`config.mk`:
```
export PLATFORM = asap7
export DESIGN_NAME = frame_capture_ctrl
export DESIGN_NICKNAME = d
export VERILOG_FILES = /design/src/rtl/frame_capture_ctrl.sv
export SDC_FILE = /design/constraint.sdc
export NUM_CORES = 1
export LEC_CHECK = 0
export BUFFER_PORTS_ARGS = -buffer_cell BUFx2_ASAP7_75t_R
export CAP_MARGIN = 20
export CORE_AREA = 2.5 2.5 12.7 12.9
export CORNER = WC
export DETAILED_ROUTE_END_ITERATION = 16
export DIE_AREA = 0 0 15.2 15.4
export GPL_ROUTABILITY_DRIVEN = 0
export GPL_TIMING_DRIVEN = 0
export PLACE_DENSITY = 0.69
export SLEW_MARGIN = 10
export SYNTH_ARGS = -nofsm -noshare
export SYNTH_HDL_FRONTEND = slang
export SYNTH_SLANG_ARGS = --single-unit
```
`constraint.sdc`:
```
# times in ps, capacitances in fF
create_clock -name clk -period 630 [get_ports clk]
set_input_delay 0 -clock clk [delete_from_list [all_inputs] [get_ports clk]]
set_output_delay 0 -clock clk [all_outputs]
set_load 1 [all_outputs]
```
`src/rtl/frame_capture_ctrl.sv`:
```
// Frame capture sequencer: gates an RGB565 sync/valid pixel stream into whole frames with framing flags.
// Optional build macro CAPTURE_STATS_EN adds saturating captured/dropped frame counters.
module frame_capture_ctrl #(
    parameter int WIDTH  = 640,
    parameter int HEIGHT = 480,
    parameter int DATA_W = 16
) (
    input  logic              clk,
    input  logic              reset,
    input  logic              cfg_start,
    input  logic              cfg_continuous,
    input  logic              cfg_stop,
    input  logic [3:0]        cfg_decim,
    output logic              busy,
    output logic              frame_done,
    output logic              err_short,
    output logic              err_long,
    input  logic              in_valid,
    output logic              in_ready,
    input  logic              in_sync,
    input  logic [DATA_W-1:0] in_data,
    output logic              out_valid,
    input  logic              out_ready,
    output logic [DATA_W-1:0] out_data,
    output logic              out_sof,
    output logic              out_eol,
    output logic              out_eof
`ifdef CAPTURE_STATS_EN
    ,
    output logic [15:0]       stat_captured,
    output logic [15:0]       stat_dropped
`endif
);

    localparam int XW = (WIDTH > 1) ? $clog2(WIDTH) : 1;
    localparam int YW = (HEIGHT > 1) ? $clog2(HEIGHT) : 1;
    localparam logic [XW-1:0] X_LAST = XW'(WIDTH - 1);
    localparam logic [YW-1:0] Y_LAST = YW'(HEIGHT - 1);

    typedef enum logic [1:0] {
        IDLE,
        WAIT_SOF,
        ACTIVE
    } state_t;

    state_t         state;
    logic [XW-1:0]  x;
    logic [YW-1:0]  y;
    logic [3:0]     skip_cnt;
    logic [3:0]     decim_q;
    logic           continuous_q;
    logic           stop_pend;
    logic           long_arm;

    logic           beat;
    logic           stopping;
    logic           frame_sync;
    logic           sync_take;
    logic           sync_skip;
    logic           frame_beat;
    logic           stray_beat;
    logic [XW-1:0]  px;
    logic [YW-1:0]  py;
    logic           at_eol;
    logic           at_eof;
    logic           eof_beat;

    assign in_ready = !out_valid || out_ready;
    assign busy     = (state != IDLE);

    // A sync seen in ACTIVE is handled exactly like one in WAIT_SOF, so both share
    // one decode; the sync-cycle beat is pixel (0,0) of the new frame.
    always_comb begin
        beat       = in_valid && in_ready;
        stopping   = cfg_stop || stop_pend;
        frame_sync = in_sync && ((state == ACTIVE) || ((state == WAIT_SOF) && !stopping));
        sync_take  = frame_sync && (skip_cnt == 4'd0);
        sync_skip  = frame_sync && (skip_cnt != 4'd0);
        frame_beat = beat && (sync_take || ((state == ACTIVE) && !in_sync));
        stray_beat = beat && long_arm && !in_sync && (state != ACTIVE);
        px         = in_sync ? '0 : x;
        py         = in_sync ? '0 : y;
        at_eol     = (px == X_LAST);
        at_eof     = at_eol && (py == Y_LAST);
        eof_beat   = frame_beat && at_eof;
    end

    always_ff @(posedge clk) begin
        if (reset) begin
            state        <= IDLE;
            x            <= '0;
            y            <= '0;
            skip_cnt     <= '0;
            decim_q      <= '0;
            continuous_q <= 1'b0;
            stop_pend    <= 1'b0;
            long_arm     <= 1'b0;
            frame_done   <= 1'b0;
            err_short    <= 1'b0;
            err_long     <= 1'b0;
            out_valid    <= 1'b0;
            out_data     <= '0;
            out_sof      <= 1'b0;
            out_eol      <= 1'b0;
            out_eof      <= 1'b0;
        end else begin
            frame_done <= 1'b0;
            if (out_valid && out_ready)
                out_valid <= 1'b0;
            if (in_sync)
                long_arm <= 1'b0;
            if (stray_beat)
                err_long <= 1'b1;

            if (frame_beat) begin
                out_valid <= 1'b1;
                out_data  <= in_data;
                out_sof   <= (px == '0) && (py == '0);
                out_eol   <= at_eol;
                out_eof   <= at_eof;
                if (at_eol) begin
                    x <= '0;
                    y <= at_eof ? '0 : py + YW'(1);
                end else begin
                    x <= px + XW'(1);
                    y <= py;
                end
            end else if (sync_take) begin
                x <= '0;
                y <= '0;
            end

            if (sync_take)
                skip_cnt <= decim_q;
            else if (sync_skip)
                skip_cnt <= skip_cnt - 4'd1;

            case (state)
                IDLE: begin
                    if (cfg_start) begin
                        state        <= WAIT_SOF;
                        err_short    <= 1'b0;
                        err_long     <= 1'b0;
                        skip_cnt     <= '0;
                        decim_q      <= cfg_decim;
                        continuous_q <= cfg_continuous;
                        stop_pend    <= 1'b0;
                    end
                end
                WAIT_SOF: begin
                    if (stopping) begin
                        state     <= IDLE;
                        stop_pend <= 1'b0;
                    end else if (sync_take) begin
                        state <= ACTIVE;
                    end
                end
                ACTIVE: begin
                    if (cfg_stop)
                        stop_pend <= 1'b1;
                    if (in_sync) begin
                        err_short  <= 1'b1;
                        frame_done <= 1'b1;
                        if (sync_skip)
                            state <= WAIT_SOF;
                    end else if (eof_beat) begin
                        frame_done <= 1'b1;
                        long_arm   <= 1'b1;
                        if (continuous_q && !stopping) begin
                            state <= WAIT_SOF;
                        end else begin
                            state     <= IDLE;
                            stop_pend <= 1'b0;
                        end
                    end
                end
                default: state <= IDLE;
            endcase
        end
    end

`ifdef CAPTURE_STATS_EN
    logic [1:0]  drop_inc;
    logic [16:0] dropped_sum;

    // An aborted frame that is itself decimated counts twice: the short frame and the skipped sync.
    always_comb begin
        drop_inc    = {1'b0, (state == ACTIVE) && in_sync} + {1'b0, sync_skip};
        dropped_sum = {1'b0, stat_dropped} + 17'(drop_inc);
    end

    always_ff @(posedge clk) begin
        if (reset || ((state == IDLE) && cfg_start)) begin
            stat_captured <= '0;
            stat_dropped  <= '0;
        end else begin
            if (eof_beat && (stat_captured != 16'hFFFF))
                stat_captured <= stat_captured + 16'd1;
            stat_dropped <= dropped_sum[16] ? 16'hFFFF : dropped_sum[15:0];
        end
    end
`endif

endmodule

```
`asap7_excerpts/config.mk`:
```
# Some lines of asap7/config.mk
# The design's config.mk overrides what is set with ?=.
export DONT_USE_CELLS          = *x1p*_ASAP7* *xp*_ASAP7*
export DONT_USE_CELLS          += SDF* ICG*
export MIN_ROUTING_LAYER       ?= M2
export MIN_CLK_ROUTING_LAYER   ?= M4
export MAX_ROUTING_LAYER       ?= M7
```
`asap7_excerpts/tech.lef`:
```
# Some lines of asap7/lef/asap7_tech_1x_201209.lef
LAYER M2
  TYPE ROUTING ;
  DIRECTION HORIZONTAL ;
  WIDTH 0.018 ;
  PITCH 0.045 0.036 ;
END M2
LAYER M3
  TYPE ROUTING ;
  DIRECTION VERTICAL ;
  PITCH 0.036 ;
  WIDTH 0.018 ;
END M3
LAYER M4
  TYPE ROUTING ;
  DIRECTION HORIZONTAL ;
  PITCH 0.048 ;
  WIDTH 0.024 ;
END M4
LAYER M5
  TYPE ROUTING ;
  DIRECTION VERTICAL ;
  PITCH 0.048 ;
  WIDTH 0.024 ;
END M5
LAYER M6
  TYPE ROUTING ;
  DIRECTION HORIZONTAL ;
  PITCH 0.064 ;
  WIDTH 0.032 ;
END M6
LAYER M7
  TYPE ROUTING ;
  DIRECTION VERTICAL ;
  PITCH 0.064 ;
  WIDTH 0.032 ;
  TYPE ROUTING ;
  DIRECTION VERTICAL ;
END M7
# Some lines of asap7/lef/asap7sc7p5t_28_R_1x_220121a.lef
SITE asap7sc7p5t
  CLASS CORE ;
  SIZE 0.054 BY 0.270 ;
END asap7sc7p5t
```
`asap7_excerpts/setRC.tcl`:
```
# Some lines of asap7/setRC.tcl
# kohm/um and fF/um, for estimates until the routed wires are extracted.
set_layer_rc -layer M2 -resistance 4.62311E-02 -capacitance 1.84542E-01
set_layer_rc -layer M3 -resistance 3.63251E-02 -capacitance 1.53955E-01
set_layer_rc -layer M4 -resistance 2.03083E-02 -capacitance 1.89434E-01
set_layer_rc -layer M5 -resistance 1.93005E-02 -capacitance 1.71593E-01
set_layer_rc -layer M6 -resistance 1.18619E-02 -capacitance 1.76146E-01
set_layer_rc -layer M7 -resistance 1.25311E-02 -capacitance 1.47030E-01
set_wire_rc -signal -resistance 3.23151E-02 -capacitance 1.73323E-01
set_wire_rc -clock -resistance 5.13971E-02 -capacitance 1.44549E-01
```
`asap7_excerpts/cells.lib`:
```
/* Excerpt of the cell library that the flow read, with its values unchanged. Cells: for some kinds
   of gate, the type with the most instances after synthesis of the first run. It also covers part
   of the worst setup path after synthesis of the first run. Delay tables are given for some arcs of
   that path, cut to the rows and columns near its slews and loads. Where several tables fit an
   arc's edges, the slowest sets its delay; tables that set no delay on this path are left out. The
   other tables are samples, cut to their first index points. Units and nominal conditions, the same
   in each file, are given once. Other cells, attributes and tables are omitted. */
/* asap7/lib/NLDM/asap7sc7p5t_AO_RVT_SS_nldm_211120.lib.gz */
library (asap7sc7p5t_AO_RVT_SS_nldm_211120) {
  delay_model : table_lookup;
  capacitive_load_unit (1,ff);
  leakage_power_unit : "1pW";
  time_unit : "1ps";
  voltage_unit : "1V";
  input_threshold_pct_fall : 50;
  input_threshold_pct_rise : 50;
  nom_temperature : 100;
  nom_voltage : 0.63;
  output_threshold_pct_fall : 50;
  output_threshold_pct_rise : 50;
  slew_lower_threshold_pct_fall : 10;
  slew_lower_threshold_pct_rise : 10;
  slew_upper_threshold_pct_fall : 90;
  slew_upper_threshold_pct_rise : 90;
  operating_conditions (PVT_0P63V_100C) {
    process : 1;
    temperature : 100;
    voltage : 0.63;
  }
  lu_table_template (delay_template_7x7_x1) {
    variable_1 : input_net_transition;
    variable_2 : total_output_net_capacitance;
  }
  cell (AO33x2_ASAP7_75t_R) {
    area : 0.1458;
    pin (Y) {
      direction : output;
      function : "(A1 * A2 * A3) + (B1 * B2 * B3)";
      max_capacitance : 92.16;
      timing () {
        related_pin : "B3";
        timing_sense : positive_unate;
        timing_type : combinational;
        when : "(A1 * A2 * !A3 * B1 * B2)";
        cell_rise (delay_template_7x7_x1) {
          index_1 ("20, 40");
          index_2 ("1.44, 2.88");
          values ( \
            "46.2302, 53.3831", \
            "50.1089, 57.1693" \
          );
        }
      }
    }
    pin (A1) {
      direction : input;
      capacitance : 0.457158;
    }
    pin (A2) {
      direction : input;
      capacitance : 0.395074;
    }
    pin (A3) {
      direction : input;
      capacitance : 0.428775;
    }
    pin (B1) {
      direction : input;
      capacitance : 0.49015;
    }
    pin (B2) {
      direction : input;
      capacitance : 0.432394;
    }
    pin (B3) {
      direction : input;
      capacitance : 0.453133;
    }
  }
}
/* asap7/lib/NLDM/asap7sc7p5t_INVBUF_RVT_SS_nldm_220122.lib.gz */
library (asap7sc7p5t_INVBUF_RVT_SS_nldm_211120) {
  lu_table_template (delay_template_7x7_x1) {
    variable_1 : input_net_transition;
    variable_2 : total_output_net_capacitance;
  }
  cell (BUFx2_ASAP7_75t_R) {
    area : 0.0729;
    leakage_power () {
      value : 1885.9;
    }
    pin (Y) {
      direction : output;
      function : "A";
      max_capacitance : 92.16;
    }
    pin (A) {
      direction : input;
      capacitance : 0.5065;
    }
  }
  cell (BUFx4f_ASAP7_75t_R) {
    area : 0.11664;
    pin (Y) {
      direction : output;
      function : "A";
      max_capacitance : 184.32;
      timing () {
        related_pin : "A";
        timing_sense : positive_unate;
        timing_type : combinational;
        cell_fall (delay_template_7x7_x1) {
          index_1 ("5, 10, 20, 40");
          index_2 ("2.88, 5.76");
          values ( \
            "26.1504, 30.6915", \
            "27.8293, 32.3854", \
            "31.4615, 36.0107", \
            "38.3985, 42.9951" \
          );
        }
      }
    }
    pin (A) {
      direction : input;
      capacitance : 0.948612;
    }
  }
  cell (INVx1_ASAP7_75t_R) {
    area : 0.04374;
    leakage_power () {
      value : 707.158;
    }
    pin (Y) {
      direction : output;
      function : "!A";
      max_capacitance : 46.08;
    }
    pin (A) {
      direction : input;
      capacitance : 0.578766;
    }
  }
}
/* asap7/lib/NLDM/asap7sc7p5t_OA_RVT_SS_nldm_211120.lib.gz */
library (asap7sc7p5t_OA_RVT_SS_nldm_211120) {
  lu_table_template (delay_template_7x7_x1) {
    variable_1 : input_net_transition;
    variable_2 : total_output_net_capacitance;
  }
  cell (OA211x2_ASAP7_75t_R) {
    area : 0.11664;
    leakage_power () {
      value : 2244.72;
    }
    pin (Y) {
      direction : output;
      function : "(A1 * B * C) + (A2 * B * C)";
      max_capacitance : 92.16;
    }
    pin (A1) {
      direction : input;
      capacitance : 0.452518;
    }
    pin (A2) {
      direction : input;
      capacitance : 0.481403;
    }
    pin (B) {
      direction : input;
      capacitance : 0.364942;
    }
    pin (C) {
      direction : input;
      capacitance : 0.375156;
    }
  }
  cell (OAI21x1_ASAP7_75t_R) {
    area : 0.11664;
    pin (Y) {
      direction : output;
      function : "(!A1 * !A2) + (!B)";
      max_capacitance : 46.08;
      timing () {
        related_pin : "A1";
        timing_sense : negative_unate;
        timing_type : combinational;
        cell_rise (delay_template_7x7_x1) {
          index_1 ("10, 20, 40, 80");
          index_2 ("0.72, 1.44");
          values ( \
            "16.5229, 21.1769", \
            "19.5484, 24.2141", \
            "24.8917, 30.4295", \
            "31.8561, 39.0261" \
          );
        }
      }
    }
    pin (A1) {
      direction : input;
      capacitance : 1.02824;
    }
    pin (A2) {
      direction : input;
      capacitance : 0.874367;
    }
    pin (B) {
      direction : input;
      capacitance : 1.16756;
    }
  }
}
/* asap7/lib/NLDM/asap7sc7p5t_SEQ_RVT_SS_nldm_220123.lib */
library (asap7sc7p5t_SEQ_RVT_SS_nldm_220123) {
  lu_table_template (delay_template_7x7) {
    variable_1 : input_net_transition;
    variable_2 : total_output_net_capacitance;
  }
  power_lut_template (passive_power_template_7x1) {
    variable_1 : input_transition_time;
  }
  cell (DFFHQNx1_ASAP7_75t_R) {
    area : 0.2916;
    leakage_power () {
      value : 3148.24;
    }
    pin (QN) {
      direction : output;
      function : "IQN";
      max_capacitance : 46.08;
      timing () {
        related_pin : "CLK";
        timing_sense : non_unate;
        timing_type : rising_edge;
        cell_fall (delay_template_7x7) {
          index_1 ("5, 10");
          index_2 ("0.72, 1.44");
          values ( \
            "68.9433, 77.2515", \
            "70.7562, 79.0601" \
          );
        }
      }
    }
    pin (CLK) {
      direction : input;
      capacitance : 0.446638;
      internal_power () {
        when : "(!D * !QN)";
        fall_power (passive_power_template_7x1) {
          index_1 ("5, 10, 20");
          values ( \
            "0.451302, 0.449199, 0.445102" \
          );
        }
      }
    }
    pin (D) {
      direction : input;
      capacitance : 0.524726;
    }
    ff (IQN,IQNN) {
      clocked_on : "CLK";
      next_state : "!D";
    }
  }
}
/* asap7/lib/NLDM/asap7sc7p5t_SIMPLE_RVT_SS_nldm_211120.lib.gz */
library (asap7sc7p5t_SIMPLE_RVT_SS_nldm_211120) {
  lu_table_template (delay_template_7x7_x1) {
    variable_1 : input_net_transition;
    variable_2 : total_output_net_capacitance;
  }
  cell (OR2x2_ASAP7_75t_R) {
    area : 0.08748;
    pin (Y) {
      direction : output;
      function : "(A) + (B)";
      max_capacitance : 92.16;
      timing () {
        related_pin : "A";
        timing_sense : positive_unate;
        timing_type : combinational;
        cell_fall (delay_template_7x7_x1) {
          index_1 ("40, 80, 160");
          index_2 ("1.44, 2.88");
          values ( \
            "44.2834, 49.4875", \
            "52.104, 57.5934", \
            "62.4248, 68.1651" \
          );
        }
      }
    }
    pin (A) {
      direction : input;
      capacitance : 0.473034;
    }
    pin (B) {
      direction : input;
      capacitance : 0.486821;
    }
  }
}
```
### Use of the excerpt's cells after synthesis of the first run

Instances and area
* DFFHQNx1: count 55, area of all instances 16.038 µm²
* INVx1: count 45, area of all instances 1.968 µm²
* BUFx2: count 37, area of all instances 2.697 µm²
* OA211x2: count 31, area of all instances 3.616 µm²
* OR2x2: count 25, area of all instances 2.187 µm²
* OAI21x1: count 9, area of all instances 1.050 µm²
* AO33x2: count 2, area of all instances 0.292 µm²
* BUFx4f: count 2, area of all instances 0.233 µm²
* types not in the excerpt (26): count 150, area of all instances 15.338 µm²
* all cells: count 356, area of all instances 43.419 µm²

### Slew, load and delay along the worst setup path after synthesis of the first run

Ideal clock, no wire load.

* path kind: reg-to-reg
* clock arrival at the launching flip-flop: 0.0 ps

Arcs
* DFFHQNx1: pins CLK -> QN, edges rise -> fall, slew at the input 0.0 ps, fanout 1, output load 1.12 fF, arc delay 71.7 ps, arrival at the output 71.7 ps
* BUFx6f: pins A -> Y, edges fall -> fall, slew at the input 35.8 ps, fanout 9, output load 6.59 fF, arc delay 38.5 ps, arrival at the output 110.2 ps
* OR4x1: pins A -> Y, edges fall -> fall, slew at the input 18.8 ps, fanout 6, output load 3.68 fF, arc delay 73.2 ps, arrival at the output 183.4 ps
* OR2x2: pins A -> Y, edges fall -> fall, slew at the input 52.2 ps, fanout 1, output load 0.95 fF, arc delay 44.9 ps, arrival at the output 228.3 ps
* BUFx4f: pins A -> Y, edges fall -> fall, slew at the input 15.9 ps, fanout 8, output load 5.23 fF, arc delay 33.7 ps, arrival at the output 262.0 ps
* OR2x6: pins A -> Y, edges fall -> fall, slew at the input 20.4 ps, fanout 6, output load 3.99 fF, arc delay 44.3 ps, arrival at the output 306.3 ps
* OR4x1: pins C -> Y, edges fall -> fall, slew at the input 20.3 ps, fanout 2, output load 1.53 fF, arc delay 65.7 ps, arrival at the output 372.0 ps
* OAI21x1: pins A1 -> Y, edges fall -> rise, slew at the input 31.6 ps, fanout 1, output load 0.45 fF, arc delay 20.7 ps, arrival at the output 392.7 ps
* AO33x2: pins B3 -> Y, edges rise -> rise, slew at the input 23.9 ps, fanout 1, output load 0.52 fF, arc delay 42.5 ps, arrival at the output 435.2 ps

* arrival time: 435.2 ps
* required time: 600.1 ps
* setup slack: 164.9 ps

==> results of run 1 <==
[flip-flops by register name, summed over array words and instances (netlist names), 2 cells and up]
signal / cells
out_data: 16
x: 10
y: 9
skip_cnt: 4
state: 2
decim_q: 4
[cell usage after synthesis]
cell type | instances | area, µm²
XOR2x2 | 1 | 0.160
OA211x2 | 31 | 3.62
AND2x2 | 14 | 1.22
NAND2x1 | 19 | 1.66
AND4x2 | 1 | 0.117
AND5x1 | 2 | 0.233
DFFHQNx1 | 55 | 16.0
BUFx4f | 2 | 0.233
AO32x1 | 3 | 0.350
AO221x1 | 1 | 0.146
BUFx2 | 37 | 2.70
AO22x1 | 1 | 0.131
OR2x2 | 25 | 2.19
OR4x1 | 9 | 0.919
AND3x1 | 8 | 0.700
AOI211x1 | 2 | 0.350
BUFx3 | 2 | 0.175
OR5x1 | 2 | 0.233
OAI22x1 | 3 | 0.437
XNOR2x2 | 3 | 0.481
AOI22x1 | 1 | 0.146
OAI21x1 | 9 | 1.05
OA21x2 | 10 | 1.02
AO33x2 | 2 | 0.292
AOI21x1 | 14 | 1.63
OR4x2 | 1 | 0.117
NOR3x1 | 1 | 0.160
OR3x1 | 16 | 1.40
OR2x6 | 1 | 0.175
INVx1 | 45 | 1.97
AND4x1 | 5 | 0.510
NOR2x1 | 16 | 1.40
AO21x1 | 10 | 0.875
BUFx6f | 4 | 0.583
[per-stage QoR]
stage | power, mW | setup slack, ps | util, % | instances
after floorplan | 0.155 | 165 | - | 356
after global placement | 0.170 | 130 | 48.6 | 481
after detailed placement | 0.171 | 126 | 48.6 | 481
after CTS | 0.207 | 86.0 | 50.8 | 511
after global routing | 0.214 | 63.0 | 51.1 | 515
final | 0.206 | 84.7 | 51.1 | 515
[what timing repair did]
action / CTS / global route
endpoints found under the setup margin: 0 / 0
endpoints found under the hold margin: 20 / 4
hold buffers: 22 / 4
[layout make-up]
type	count	share of cell area (%)
Timing Repair Buffer	77	10.8
Inverter	45	3.80
Multi-Input combinational cell	211	41.9
Sequential cell	55	30.9
Clock buffer	8	1.29
Buffer	45	7.11
Tap cell	74	4.16
[logic make-up (layout without fill, tap and decap cells)]
group | count (synthesis) | after routing
flops | 55 | 55
xor+xnor | 4 | 4
compound gates | 87 | 87
simple gates | 120 | 120
buf+inv | 90 | 175
[power by group through the flow]
stage          clock [mW]  sequential, mW  combinational (mW)
2_1_floorplan           0           0.102              0.0531
3_3_place_gp            0           0.103              0.0671
3_5_place_dp            0           0.103              0.0677
4_1_cts            0.0380          0.0994              0.0701
5_1_grt            0.0400          0.0999              0.0737
6_report           0.0371          0.0993              0.0694
[metal layers]
layer	part of all wire [%]	global-route usage [%]	wire length, µm	vias to the layer above
M1	-	-	-	1353
M2	41	10.7	385	1730
M3	45	8.96	428	139
M4	8.5	1.73	80	46
M5	5.4	1.80	51	2
M6	0	0	0	0
M7	0	0	0	-
[final timing paths]
check	end	slack [ps]	cells past startpoint
min	out_valid$_SDFFE_PP0P_	4	6
min reg2reg	out_eof$_SDFFE_PP0P_	85	1
max	y[0]$_SDFFE_PP0P_	85	9
max reg2reg	y[0]$_SDFFE_PP0P_	85	9
[worst max-delay path, stage by stage, from the launching register on]
cell	delay, ps
DFFHQNx1	124
INVx1	47
AND2x2	46
OA211x2	53
BUFx2	53
OR2x2	43
BUFx3	41
OA211x2	62
AOI211x1	22
BUFx2	33
==> impl_metrics.toml, run 1 <==
[sta]
hold_violations = 0
holdWs_ps = 4.09
finalSetupViolations = 0
post-route-period-util_pct = 86.6
slew_viol_final = 0
fin_skew_ps = 9.38
fmax_mhz = 1830
tns_ps = 0
worstMarginPinSlew_ps = 119
finalCriticalPeriod_ps = 545
grt_setup_unrepaired = "false"
max-slew-margin-rel_pct = 62.8

[logic_synthesis]
yosys_warnings = 1
synth-seq-cells = 55
syn_nets = 384
synth-simple-area-share_pct = 25.4
synth_xor_area_share_pct = 1.48
synth_comb_area_leader = "simple AND/OR/NAND/NOR gates"
synthAdderAreaFrac_pct = 0
synth_cells = 356
netlist_area_um2 = 43.4
avgSynthCellArea_um2 = 0.122
synthDistinctLibCells = 34
ys_seq_area_share_pct = 36.9
synth_compound_area_share_pct = 23.1

[cells_and_area]
syn_to_final_growth_pct = 19.4
antennaDiodeCount = 0
drive_gt1_share_pct = 49.7
fillCellCount = 559
final_cell_mix = "BUFx2 (120), DFFHQNx1 (55), INVx1 (45), OA211x2 (31), OR2x2 (25)"
multi_input_area_um2 = 21.7
final_area_um2 = 51.9
seqCellArea_um2 = 16.0
mostFrequentLayoutCell = "BUFx2"
num-nets-final = 468

[drt]
vias_per_cell = 6.35
first_pass_iters = 4
vias = 3270
ant_nets = 0
wire_per_inst_um = 1.84
totalWireLength_um = 946
drt_iter0_drc = 82
drc = 0

[worst_hold_path]
hold_class = "in2reg"
min_from = "out_ready"

[floorplanning]
die_width_um = 15.2
pin_count = 53
floorplan.initialDensity_pct = 42.8
core-area_um2 = 101
row_count = 37
die_y_um = 15.4
die_area_um2 = 234

[worst_setup_path]
critPathLaunchType = "flop"
startpoint = "state[1]$_SDFFE_PP0P_"
cp_max_fo = 10
cp_data_arrival_time_ps = 618
cp.required_ps = 702
r2r-start = "state[1]$_SDFFE_PP0P_"
crit_type = "reg2reg"
end_kind = "flop"

[grt]
grt_pass1_wl_mm = 1.48
grt_max_degree = 16
gr-total-overflow = 0
grt_pass1_vias = 3043
track_usage_pct = 4.76

[power_and_ir_drop]
ir_drop_mv = 1.87
switchingPower_uw = 61.6
switching_share_pct = 29.9
combPwrFrac_pct = 33.7
internal-power_uw = 144
p_seq_share_pct = 48.2
clkPwrFrac_pct = 18.0
powerDensity_mw_per_mm2 = 3970
p_leak_nw = 717

[place]
dpl-instance-area_um2 = 49.3
portBuffers = 51
place_hpwl_um = 706

[clock_tree]
cts_tree = "done"
root_buffer = "BUFx2"
numCtsBuffers = 5
clock_sinks = 55
htree_levels = 2
post-cts-setup-buffers = 0
cts_resized = 0
clkTransAtPathRegs_ps = 73
cts_buffer_depth = 2
clk_latency_ps = 91

[outcome]
status = "completed"

[job]
cap_violations = 0
Power figures use the tool's default switching activity.
==> inputs of run 2 (changes only) <==
- CORE_AREA: 2.5 2.5 12.7 12.9 -> 1 1 11.2 11.4
- DIE_AREA: 0 0 15.2 15.4 -> 0 0 12.2 12.4
- RECOVER_POWER: not set -> 25
==> run 2 against run 1 <==
Compared with the run above: critical path depth unchanged; sequential share of layout area decreased by 0.66 points; hold slack got worse by 1.2 ps; core utilization is 0.25 points lower; first-iteration DRC count shrank 61%; total power up 3.1%; global-route usage increased by 2.5 points; count of clock-buffer cells in the layout decreased by 2; cell area is 2.2% higher; via count is 3.2% higher; clock skew is 1.3 ps higher; register-to-register slack worse by 5 ps; largest cell class unchanged.
==> impl_metrics.toml, run 2 (same netlist as run 1, synthesis figures left out) <==
[clock_tree]
htree_levels = 2
clkTransAtPathRegs_ps = 82
clk_latency_ps = 94
numCtsBuffers = 5
cts_tree = "done"
cts_resized = 0
clock_sinks = 55
cts_buffer_depth = 2
root_buffer = "BUFx2"

[cells_and_area]
mostFrequentLayoutCell = "BUFx2"
seqCellArea_um2 = 16.0
largestRegisters = "out_data (16), x (10), y (9)"
largest_reg_flops = 16
final_cell_mix = "BUFx2 (132), DFFHQNx1 (55), INVx1 (45), OA211x2 (31), OR2x2 (25)"
multi_input_area_um2 = 21.7
fillCellCount = 585
finalNonFillerCells = 530
num-nets-final = 481
syn_to_final_growth_pct = 22.1
top_register = "out_data"
drive_gt1_share_pct = 51.1
antennaDiodeCount = 0

[drt]
wire_per_inst_um = 1.68
drt_iter0_drc = 32
vias = 3374
drc = 0
totalWireLength_um = 889
ant_nets = 0
first_pass_iters = 3
vias_per_cell = 6.37

[sta]
post-route-period-util_pct = 87.4
grt_setup_unrepaired = "false"
max-slew-margin-rel_pct = 63.9
worstMarginPinSlew_ps = 115
finalCriticalPeriod_ps = 550
fin_skew_ps = 10.7
finalSetupViolations = 0
hold_violations = 0
fmax_mhz = 1820
tns_ps = 0
slew_viol_final = 0

[worst_hold_path]
whs_endpoint = "out_data[4]$_SDFFE_PP0P_"
hold_depth = 4
hold_class = "in2reg"
min_from = "in_data[4]"

[job]
cap_violations = 0

[floorplanning]
core-area_um2 = 104
floorplan.initialDensity_pct = 41.7
pin_count = 53
die_width_um = 12.2
die_y_um = 12.4
die_area_um2 = 151
row_count = 38

[power_and_ir_drop]
switchingPower_uw = 65.2
combPwrFrac_pct = 33.4
ir_drop_mv = 1.58
internal-power_uw = 146
total_power_uw = 212
p_seq_share_pct = 46.8
switching_share_pct = 30.7
powerDensity_mw_per_mm2 = 4010
p_leak_nw = 734
clkPwrFrac_pct = 19.8

[grt]
grt_use_m3_pct = 15.3
gr-total-overflow = 0
grt_pass1_vias = 3260
use_m2_pct = 16.3
track_usage_pct = 7.23
grt_pass1_wl_mm = 1.46
m4_usage_pct = 1.84
grt-busiest-layer = "M2"
grt_max_degree = 19

[place]
post-place-cells = 483
portBuffers = 51
place_hpwl_um = 632

[worst_setup_path]
critPathLaunchType = "flop"
cp_data_arrival_time_ps = 624
reg2reg_setup_slack_ps = 80
cp_max_fo = 10
cp.required_ps = 704
crit_type = "reg2reg"
worst_r2r_endpoint = "y[0]$_SDFFE_PP0P_"
reg2reg_depth = 9
end_kind = "flop"
r2r-start = "state[1]$_SDFFE_PP0P_"

[outcome]
status = "completed"
[run 2: final cells by class]
cell class / instances / share of cell area, %
Buffer: 45 / 6.96
Clock buffer: 6 / 1.07
Clock inverter: 2 / 0.440
Inverter: 45 / 3.71
Multi-Input combinational cell: 211 / 41.0
Sequential cell: 55 / 30.3
Tap cell: 76 / 4.18
Timing Repair Buffer: 90 / 12.4
[run 2: worst max path at each step]
| stage | startpoint | end | slack [ps] | cells past startpoint |
|---|---|---|---|---|
| after floorplan | x[0]$_SDFFE_PP0P_ | y[8]$_SDFFE_PP0P_ | 165 | 8 |
| after global placement | state[0]$_SDFFE_PP0P_ | out_data[4]$_SDFFE_PP0P_ | 126 | 9 |
| after detailed placement | state[0]$_SDFFE_PP0P_ | out_data[3]$_SDFFE_PP0P_ | 125 | 9 |
| after CTS | state[1]$_SDFFE_PP0P_ | y[0]$_SDFFE_PP0P_ | 83 | 9 |
| after global routing | state[1]$_SDFFE_PP0P_ | y[0]$_SDFFE_PP0P_ | 62 | 9 |
| final | state[1]$_SDFFE_PP0P_ | y[0]$_SDFFE_PP0P_ | 80 | 9 |
[run 2: critical path, cell delays in order (launching register included)]
cell      delay, ps
DFFHQNx1        127
INVx1            45
AND2x2           46
OA211x2          53
BUFx2            55
OR2x2            44
BUFx3            41
OA211x2          62
AOI211x1         21
BUFx2            32
[run 2: per-stage QoR]
step | area (µm²) | util (%) | hold slack [ps] | setup WS [ps]
after floorplan | 43.4 | - | 32.4 | 165
after global placement | 49.4 | 47.4 | 47.4 | 126
after detailed placement | 49.4 | 47.4 | 47.8 | 125
after CTS | 52.7 | 50.6 | 0.0348 | 83.3
after global routing | 53.0 | 50.9 | 0.174 | 61.5
final | 53.0 | 50.9 | 2.85 | 79.7
[run 2: metal layers]
metal	wire length [µm]	part of all wire (%)
M2	362	41
M6	0	0
M7	0	0
M3	439	49
M4	59	6.6
M5	29	3.3
[run 2: power by group through the flow]
stage | Clock [mW] | Combinational (mW) | Sequential, mW
after floorplan | 0 | 0.0531 | 0.102
after global placement | 0 | 0.0666 | 0.103
after detailed placement | 0 | 0.0672 | 0.103
after CTS | 0.0428 | 0.0708 | 0.0996
after global routing | 0.0449 | 0.0746 | 0.100
final | 0.0420 | 0.0708 | 0.0995
[run 2: what timing repair did]
action | CTS | global route
setup buffers | 0 | 0
hold buffers | 35 | 4
endpoints found under the hold margin | 31 | 4
==> inputs of run 3 (changes only) <==
- PLACE_DENSITY: 0.69 -> 0.71
- SKIP_CTS_REPAIR_TIMING: not set -> 1
- clock period: 630 -> 470 ps (I/O delays scaled with it)
==> run 3 against run 2 <==
Compared with the run above: critical path depth shrank 3; first-iteration DRC count grew 130%; total power grew 36%; non-clock buffer count grew 19; largest power group unchanged.
==> impl_metrics.toml, run 3 (same netlist as run 1, synthesis figures left out) <==
[worst_setup_path]
cpMostUsedCell = "OR4x1"
cp.required_ps = 543
crit_family = "simple AND/OR/NAND/NOR gates"
end_kind = "flop"
crit_type = "reg2reg"
path_depth = 6
critPathLaunchType = "flop"
cp.buffers_inverters = 0
cp_max_fo = 8
reg2reg_setup_slack_ps = 9
crit_path_top_delay_cell = "DFFHQNx1"
r2r-start = "x[2]$_SDFFE_PP0P_"
cp_data_arrival_time_ps = 534
slowest_delay_ps = 113
worst_r2r_endpoint = "y[8]$_SDFFE_PP0P_"
path_cells = "OR4x1 -> OR2x2 -> OR2x6 -> OR4x1 -> OAI21x1 -> AO33x2"
reg2reg_depth = 6

[sta]
hold_violations = 0
fin_skew_ps = 10.6
holdWs_ps = 12.4
fmax_mhz = 2170
finalCriticalPeriod_ps = 461
finalSetupViolations = 0
slew_viol_final = 0
post-route-period-util_pct = 98.1
worst_slack_ps = 8.81
max-slew-margin-rel_pct = 67.0
worstMarginPinSlew_ps = 106

[cells_and_area]
largest_reg_flops = 16
antennaDiodeCount = 0
top_register = "out_data"
fillCellCount = 548
final_cell_mix = "BUFx2 (150), DFFHQNx1 (55), INVx1 (44), OA211x2 (31), OR2x2 (25)"
seqCellArea_um2 = 16.0
syn_to_final_growth_pct = 25.8
multi_input_area_um2 = 21.7
largestRegisters = "out_data (16), x (10), y (9)"
mostFrequentLayoutCell = "BUFx2"
num-nets-final = 500
drive_gt1_share_pct = 53.5

[outcome]
status = "completed"

[place]
portBuffers = 51
place_hpwl_um = 616
dp_slack_ps = -29.5

[clock_tree]
cts_tree = "done"
cts_buffer_depth = 2
numCtsBuffers = 5
htree_levels = 2
clk_latency_ps = 94
clock_sinks = 55
clkTransAtPathRegs_ps = 77
root_buffer = "BUFx2"

[drt]
first_pass_iters = 4
vias_per_cell = 6.23
vias = 3419
wire_per_inst_um = 1.59
drc = 0
ant_nets = 0
drt_iter0_drc = 74
totalWireLength_um = 874

[grt]
track_usage_pct = 6.94
grt_max_degree = 18
gr-total-overflow = 0
grt_pass1_vias = 3112
grt_pass1_wl_mm = 1.38

[floorplanning]
die_area_um2 = 151
floorplan.initialDensity_pct = 41.7
die_y_um = 12.4
row_count = 38
core-area_um2 = 104
pin_count = 53
die_width_um = 12.2

[worst_hold_path]
hold_depth = 5
whs_endpoint = "x[7]$_SDFFE_PP0P_"
min_from = "in_sync"
hold_class = "in2reg"

[job]
cap_violations = 0

[power_and_ir_drop]
p_leak_nw = 769
powerDensity_mw_per_mm2 = 5280
ir_drop_mv = 2.38
run 3: worst max-delay path by stage:
stage	from	to	slack, ps
2_1_floorplan	x[0]$_SDFFE_PP0P_	y[8]$_SDFFE_PP0P_	5
3_3_place_gp	state[0]$_SDFFE_PP0P_	out_data[6]$_SDFFE_PP0P_	-30
3_5_place_dp	state[0]$_SDFFE_PP0P_	out_data[3]$_SDFFE_PP0P_	-30
4_1_cts	state[0]$_SDFFE_PP0P_	out_data[3]$_SDFFE_PP0P_	-48
5_1_grt	x[0]$_SDFFE_PP0P_	y[8]$_SDFFE_PP0P_	-0.7
6_report	x[2]$_SDFFE_PP0P_	y[8]$_SDFFE_PP0P_	9
run 3: worst reg2reg max path: stages, from the launching register on:
cell,delay (ps)
DFFHQNx1,113
OR4x1,83
OR2x2,63
OR2x6,55
OR4x1,63
OAI21x1,23
AO33x2,43
run 3: metal layers:
| layer | share of wire (%) | wire length [µm] | vias to the layer above | GRT usage, % |
|---|---|---|---|---|
| M1 | - | - | 1417 | - |
| M2 | 40 | 349 | 1812 | 15.6 |
| M3 | 49 | 432 | 149 | 14.2 |
| M4 | 7.4 | 65 | 41 | 1.87 |
| M5 | 3.1 | 27 | 0 | 2.16 |
| M6 | 0 | 0 | 0 | 0 |
| M7 | 0 | 0 | - | 0 |
run 3: power breakdown:
part | switching [mW] | internal [mW]
combinational | 0.0456 | 0.0557
clock | 0.0358 | 0.0178
sequential | 0.00525 | 0.127
total | 0.0867 | 0.201
run 3: layout make-up:
| cell class | instances | share of cell area [%] |
|---|---|---|
| inverters | 45 | 3.63 |
| clock inverters | 2 | 0.320 |
| clock buffers | 6 | 1.04 |
| well taps | 76 | 4.06 |
| plain buffers | 43 | 6.99 |
| flip-flops and latches | 55 | 29.4 |
| multi-input cells | 211 | 39.8 |
| repair buffers | 111 | 14.8 |
run 3: metrics by stage:
step           cell area (µm²)  TNS, ps  instances  util (%)  total power, mW
2_1_floorplan             43.4        0        356         -            0.208
5_1_grt                   54.6   -0.659        549      52.4            0.299
3_5_place_dp              49.4     -540        483      47.4            0.227
3_3_place_gp              49.4     -572        483      47.4            0.227
6_report                  54.6        0        549      52.4            0.288
4_1_cts                   50.1    -1117        491      48.1            0.278
